$ cat config.mk
export PLATFORM = asap7
export DESIGN_NAME = register_file_flat
export DESIGN_NICKNAME = d
export VERILOG_FILES = /design/src/rtl/register_file_if.sv /design/src/rtl/register_file.sv /design/src/flat_wrapper.sv
export SDC_FILE = /design/constraint.sdc
export NUM_CORES = 2
export LEC_CHECK = 0
export ABC_CLOCK_PERIOD_IN_PS = 430
export BUFFER_PORTS_ARGS = -buffer_cell BUFx4_ASAP7_75t_R
export CAP_MARGIN = 20
export CORE_ASPECT_RATIO = 1.4
export CORE_UTILIZATION = 55
export CORNER = BC
export DETAILED_ROUTE_END_ITERATION = 7
export PLACE_DENSITY = 0.74
export SETUP_SLACK_MARGIN = 5.0
export SYNTH_ARGS = -nofsm -noshare
export SYNTH_HDL_FRONTEND = slang
export SYNTH_SLANG_ARGS = --single-unit
$ cat constraint.sdc
# times in ps, capacitances in fF
create_clock -name clk -period 430 [get_ports clk]
set_clock_uncertainty 10 [all_clocks]
set_input_delay 21.5 -clock clk [delete_from_list [all_inputs] [get_ports clk]]
set_output_delay 21.5 -clock clk [all_outputs]
set_load 2 [all_outputs]
$ cat src/rtl/register_file_if.sv
// Register file bus: two combinational read ports, one write port and a debug read port.
// The register file sits on the slave modport; the datapath drives the master side.
interface register_file_if #(
    parameter int DATA_W = 32,
    parameter int ADDR_W = 5
);
    logic [ADDR_W-1:0] rd_addr_a;
    logic [ADDR_W-1:0] rd_addr_b;
    logic [DATA_W-1:0] rd_data_a;
    logic [DATA_W-1:0] rd_data_b;
    logic              wr_en;
    logic [ADDR_W-1:0] wr_addr;
    logic [DATA_W-1:0] wr_data;
    logic [ADDR_W-1:0] dbg_addr;
    logic [DATA_W-1:0] dbg_data;

    modport master (
        output rd_addr_a, rd_addr_b, wr_en, wr_addr, wr_data, dbg_addr,
        input  rd_data_a, rd_data_b, dbg_data
    );

    modport slave (
        input  rd_addr_a, rd_addr_b, wr_en, wr_addr, wr_data, dbg_addr,
        output rd_data_a, rd_data_b, dbg_data
    );
endinterface

$ cat src/rtl/register_file.sv
// 2**ADDR_W x DATA_W register file, r0 hardwired to zero, async active-low clear.
// Optional define REGFILE_BYPASS_EN forwards same-cycle write data to read ports A and B.
module register_file #(
    parameter int DATA_W = 32,
    parameter int ADDR_W = 5
) (
    input  logic            clk,
    input  logic            rst_n,
    register_file_if.slave  bus
);
    localparam int DEPTH = 1 << ADDR_W;

    logic [DATA_W-1:0] r_mem [DEPTH];
    logic              w_wr_fire;
    logic              w_hit_a;
    logic              w_hit_b;

    // An X on wr_addr makes this compare unknown, which the if() below treats as false.
    assign w_wr_fire = bus.wr_en && (bus.wr_addr != '0);

    always_ff @(posedge clk or negedge rst_n) begin
        if (!rst_n) begin
            for (int i = 0; i < DEPTH; i++) begin
                r_mem[i] <= '0;
            end
        end else if (w_wr_fire) begin
            r_mem[bus.wr_addr] <= bus.wr_data;
        end
    end

`ifdef REGFILE_BYPASS_EN
    assign w_hit_a = w_wr_fire && (bus.rd_addr_a == bus.wr_addr);
    assign w_hit_b = w_wr_fire && (bus.rd_addr_b == bus.wr_addr);
`else
    assign w_hit_a = 1'b0;
    assign w_hit_b = 1'b0;
`endif

    function automatic logic [DATA_W-1:0] f_port(
        input logic              run,
        input logic [ADDR_W-1:0] addr,
        input logic [DATA_W-1:0] stored,
        input logic              hit,
        input logic [DATA_W-1:0] fwd
    );
        if (!run || addr == '0) begin
            return '0;
        end
        if (hit) begin
            return fwd;
        end
        return stored;
    endfunction

    // Reads are gated by rst_n so a forwarded write cannot leak out during reset.
    assign bus.rd_data_a = f_port(rst_n, bus.rd_addr_a, r_mem[bus.rd_addr_a], w_hit_a, bus.wr_data);
    assign bus.rd_data_b = f_port(rst_n, bus.rd_addr_b, r_mem[bus.rd_addr_b], w_hit_b, bus.wr_data);
    assign bus.dbg_data  = f_port(rst_n, bus.dbg_addr,  r_mem[bus.dbg_addr],  1'b0,    bus.wr_data);

    a_wr_addr_known: assert property (@(posedge clk) disable iff (!rst_n)
        bus.wr_en |-> !$isunknown(bus.wr_addr))
        else $error("register_file: write strobe with unknown wr_addr");
endmodule

$ cat src/flat_wrapper.sv
// flat-port wrapper written by rule: the top's interface ports become plain ports
module register_file_flat 
#(
    parameter int DATA_W = 32,
    parameter int ADDR_W = 5
)
  (clk, rst_n, bus_rd_addr_a, bus_rd_addr_b, bus_wr_en, bus_wr_addr, bus_wr_data, bus_dbg_addr, bus_rd_data_a, bus_rd_data_b, bus_dbg_data);
  register_file_if #(.DATA_W(DATA_W), .ADDR_W(ADDR_W)) bus_i ();
  input  logic clk;
  input  logic rst_n;
  input wire logic [$bits(bus_i.rd_addr_a)-1:0] bus_rd_addr_a;
  input wire logic [$bits(bus_i.rd_addr_b)-1:0] bus_rd_addr_b;
  input wire logic [$bits(bus_i.wr_en)-1:0] bus_wr_en;
  input wire logic [$bits(bus_i.wr_addr)-1:0] bus_wr_addr;
  input wire logic [$bits(bus_i.wr_data)-1:0] bus_wr_data;
  input wire logic [$bits(bus_i.dbg_addr)-1:0] bus_dbg_addr;
  output wire logic [$bits(bus_i.rd_data_a)-1:0] bus_rd_data_a;
  output wire logic [$bits(bus_i.rd_data_b)-1:0] bus_rd_data_b;
  output wire logic [$bits(bus_i.dbg_data)-1:0] bus_dbg_data;
  assign bus_i.rd_addr_a = bus_rd_addr_a;
  assign bus_i.rd_addr_b = bus_rd_addr_b;
  assign bus_i.wr_en = bus_wr_en;
  assign bus_i.wr_addr = bus_wr_addr;
  assign bus_i.wr_data = bus_wr_data;
  assign bus_i.dbg_addr = bus_dbg_addr;
  assign bus_rd_data_a = bus_i.rd_data_a;
  assign bus_rd_data_b = bus_i.rd_data_b;
  assign bus_dbg_data = bus_i.dbg_data;
  register_file #(.DATA_W(DATA_W), .ADDR_W(ADDR_W)) u_core (.clk(clk), .rst_n(rst_n), .bus(bus_i));
endmodule
Word-level counts from Yosys, hierarchy flattened
Index checks and enable logic that the tools add are counted.

Flip-flop bits (word level): 1024. Logic and storage cells: 76.

$lt $le $gt $ge: 5. Multiplexer cells: 25. Bitwise logic cells: 4. Reductions and logical operators: 10.

Operator list (count): 1024-bit bitwise mux (1); 32-bit binary-select mux with 5-bit select (3); 32-bit 2-to-1 mux (15); 32-bit demux with 5-bit select (1); 6-bit >= comparator, second input constant (4); 5-bit NOT with 6-bit output (4); 5-bit zero test (3); 6-bit by 1-bit < comparator with 1-bit output, second input constant (1); 1-bit 2-to-1 mux (5); 5-bit nonzero test (1); 1-bit logical OR (3); 1-bit logical AND (2); 1-bit zero test (1).

Logic depth before layout (Yosys ltp)
Depth in word-level cells: 6. Depth in mapped cells: 10. Mapped depth without buffers: 6.

Worst setup path before layout
OpenSTA, ideal clock, no wires.

Path kind: input-to-output. Start: input port bus_rd_addr_a[1]. End: output port bus_rd_data_a[27]. Arrival: 192.7 ps. Data required time: 398.5 ps. Setup slack: 205.8 ps. Cell stages on the path: 9. Path buffers: 4. Cells stage by stage: BUFx3 BUFx6f BUFx6f BUFx2 NAND2x1 OA211x2 OA21x2 OR4x1 OA211x2.

Word-level cells in the longest chain between the ends: 6.

Ends and longest elaborated chain: start: declaration (line flat_wrapper.sv:11) `input wire logic [$bits(bus_i.rd_addr_a)-1:0] bus_rd_addr_a;`; 5-bit NOT with 6-bit output (not written as such) (line register_file.sv:56) `assign bus.rd_data_a = f_port(rst_n, bus.rd_addr_a, r_mem[bus.rd_addr_a], w_hit_a, bus.wr_data);`; 32-bit binary-select mux with 5-bit select (line register_file.sv:56); 32-bit 2-to-1 mux (not written as such) (2 in a row) (line register_file.sv:56); 32-bit 2-to-1 mux (line register_file.sv:52) `return stored;`; 32-bit 2-to-1 mux * (line register_file.sv:49) `if (hit) begin`; end: declaration (line flat_wrapper.sv:17) `output wire logic [$bits(bus_i.rd_data_a)-1:0] bus_rd_data_a;`.

Every way passes the cells marked *; elsewhere a longest branch is shown, timed or not. The select of a mux whose other input is x is not followed.

Final worst setup path
Start: input port bus_rd_addr_a[1]. End: output port bus_rd_data_a[11].

Same word-level chain as after synthesis.

==> metrics.txt <==
setup repair after global routing missed its margin false; launching element type of the critical path input pin; overall die area 2090 um2; Tmin final 391 ps; input/output buffers 150; number of library cell types mapped by synthesis 27; post-CTS setup-driven buffer insertion count 0; setup TNS 0 ps; maximum clock frequency 2.56 GHz; GRT Total Usage 20.7%; number of flip-flops under the largest register name 992; count of final hold-check violations 0; horizontal die dimension 39.0 um; die height 53.7 um; Ys Warns 1; Slew Limit Headroom 8.25%; Vias/cell 9.37; total core area 1900 um2; LEAKAGE 604 nW; Primary FF master, synth DFFASRHQNx1_ASAP7_75t_R; hold_buf cts 116; Boundary Pins 151; H-tree depth 2; share of the clock period used by the worst path after layout 91.0%; Site Rows 191; final weighted congestion in routability-driven placement 0.649; largest net degree at the start of global routing 109; required time of the worst setup path 399 ps; Critical Path Sink Type primary output; clock tree root buffer cell BUFx16f_ASAP7_75t_R; Post-Synthesis Cells 8525; clock transition at the registers of the reported paths 16 ps; DR vias 91300; count of inserted antenna diode cells 0; wire length per cell after detailed routing 3.89 um; detailed-route DRC error count 0; run status finished clean; Crit Path Class in -> out; post-detailed-placement half-perimeter wirelength 24000 um; number of flip-flops and latches in the synthesized netlist 992; Post-DRT Antenna Nets 0; cell area after synthesis 1050 um2; total of fill cells in the finished design 10200; Setup Viol. Count Final 0; global-route wire length before repair 51500 um; clock insertion delay at the later pin of the skew report 77 ps; share of cells above drive strength 1 26.0%; Critical Path Fanout Max 108; type of the most critical hold path in -> reg; total CTS buffers 52; 1st-pass router iterations 5; Worst IR Drop VDD 6.61 mV; clock tree from TritonCTS done; power density relative to cell area 11800 nW/um2; post-layout instance count excluding filler cells 9743; most common cell after layout, fill and taps aside AO21x1_ASAP7_75t_R; Least-Margin Pin Slew 294 ps; placement-stage cell area 1090 um2; via count of the first global-routing pass 76200; post-synthesis to final-layout area growth 6.64%; Detailed Route Iter0 Violations 3460; sum of routed wire length over all layers 37900 um; Placed Instances 9528; PostCTS Resize Cnt 0; registers with the most flip-flops u_core.r_mem: 992 flops; Sink Count 992; number of max-capacitance violations reported 0; leading cell types in the layout, fill and taps excluded AO21x1_ASAP7_75t_R, OA211x2_ASAP7_75t_R, NAND2x1_ASAP7_75t_R, NOR2x1_ASAP7_75t_R; Seq/Total Area, Yosys 35.8%; final-stage net count 9278; area of all placed cells without fillers 1120 um2; Post-Route Hold Slack 2.78 ps; starting density of the core 55.3%; maximum buffer depth of the clock tree 3; GR Overflow Total 0; proportion of synthesized flip-flops having asynchronous set or reset 100%; Top reg by flops u_core.r_mem; fin. max-slew vios 0; critical path data arrival time 360 ps; average size of a mapped cell 0.123 um2
-- where the power goes --
part / total, W / internal, W / switching, W
Clock: 0.00316 / 0.00182 / 0.00135
Combinational: 0.00457 / 0.00243 / 0.00214
Sequential: 0.00553 / 0.00435 / 0.00119
Total: 0.0133 / 0.00860 / 0.00468
-- metrics by stage --
step | utilization [%] | power, W | worst slack [ps]
finish | 59.0 | 0.0133 | 38.7
global route | 59.0 | 0.0135 | 53.8
CTS | 59.0 | 0.0131 | 70.2
detailed placement | 57.0 | 0.00999 | 70.5
global placement | 57.0 | 0.00993 | 69.0
floorplan | - | 0.00925 | 206
-- layout make-up --
type                       instances  area [um2]  area share, %
multi-input combinational       5960         577           51.4
sequential                       992         376           33.5
timing repair buffer             531        52.7           4.70
tie                              992        43.4           3.87
inverter                         694        30.5           2.72
clock buffer                      66        25.2           2.24
tap                              478        13.9           1.24
clock inverter                    30        2.87          0.256
-- layer usage --
metal | track usage (%) | wire (um)
M5 | 6.99 | 2110
M2 | 42.2 | 9460
M7 | 0.269 | 63
M3 | 42.2 | 18100
M6 | 0.320 | 143
M4 | 10.1 | 7990
-- path summary, 6_finish.rpt --
check,start,slack (ps),to,cells past startpoint
max,bus_rd_addr_a[1],39,bus_rd_data_a[11],8
min,bus_wr_addr[0],3,u_core.r_mem[485]$_DFFE_PN0P_,5
max reg2reg,u_core.r_mem[504]$_DFFE_PN0P_,305,u_core.r_mem[504]$_DFFE_PN0P_,3
min reg2reg,u_core.r_mem[321]$_DFFE_PN0P_,43,u_core.r_mem[321]$_DFFE_PN0P_,2
max in group asynchronous,rst_n,207,u_core.r_mem[691]$_DFFE_PN0P_,6
min in group asynchronous,rst_n,6,u_core.r_mem[39]$_DFFE_PN0P_,5
-- cells in the mapped netlist, types with 2 or more instances --
cell type                   n  area share [%]
AND3x1_ASAP7_75t_R         59            0.49
BUFx3_ASAP7_75t_R          91            0.76
BUFx4f_ASAP7_75t_R         13            0.14
BUFx6f_ASAP7_75t_R         28            0.39
BUFx12f_ASAP7_75t_R         3           0.075
AO221x1_ASAP7_75t_R        77             1.1
OR4x1_ASAP7_75t_R         180             1.7
DFFASRHQNx1_ASAP7_75t_R   992              36
NOR2x1_ASAP7_75t_R       1117             9.3
NAND2x1_ASAP7_75t_R      1245              10
INVx1_ASAP7_75t_R         689             2.9
INVx2_ASAP7_75t_R           3           0.017
INVx3_ASAP7_75t_R           2           0.014
AOI22x1_ASAP7_75t_R        37            0.51
AND2x2_ASAP7_75t_R        121             1.0
OR3x1_ASAP7_75t_R          75            0.62
AND4x1_ASAP7_75t_R          6           0.058
BUFx2_ASAP7_75t_R         743             5.1
OA21x2_ASAP7_75t_R        349             3.4
AO21x1_ASAP7_75t_R       1297              11
OA211x2_ASAP7_75t_R      1294              14
NOR2x2_ASAP7_75t_R          4           0.055
OR5x1_ASAP7_75t_R          35            0.39
AO32x1_ASAP7_75t_R         62            0.69
-- worst max-delay path, cell delays in order --
cell,delay [ps]
BUFx12_ASAP7_75t_R,19
BUFx6f_ASAP7_75t_R,41
OA211x2_ASAP7_75t_R,63
AO21x1_ASAP7_75t_R,18
OA211x2_ASAP7_75t_R,22
OR5x1_ASAP7_75t_R,29
AND3x1_ASAP7_75t_R,15
BUFx4_ASAP7_75t_R,21
-- cells by family after synthesis --
logic type,Yosys count,share of synthesized area [%]
AOI/OAI and AO/OA,3118,30.8
buffers and inverters,1572,9.41
other,1,0.00416
and+or+nand+nor,2842,24.0
DFF,992,35.8
Power figures use the tool's default switching activity.
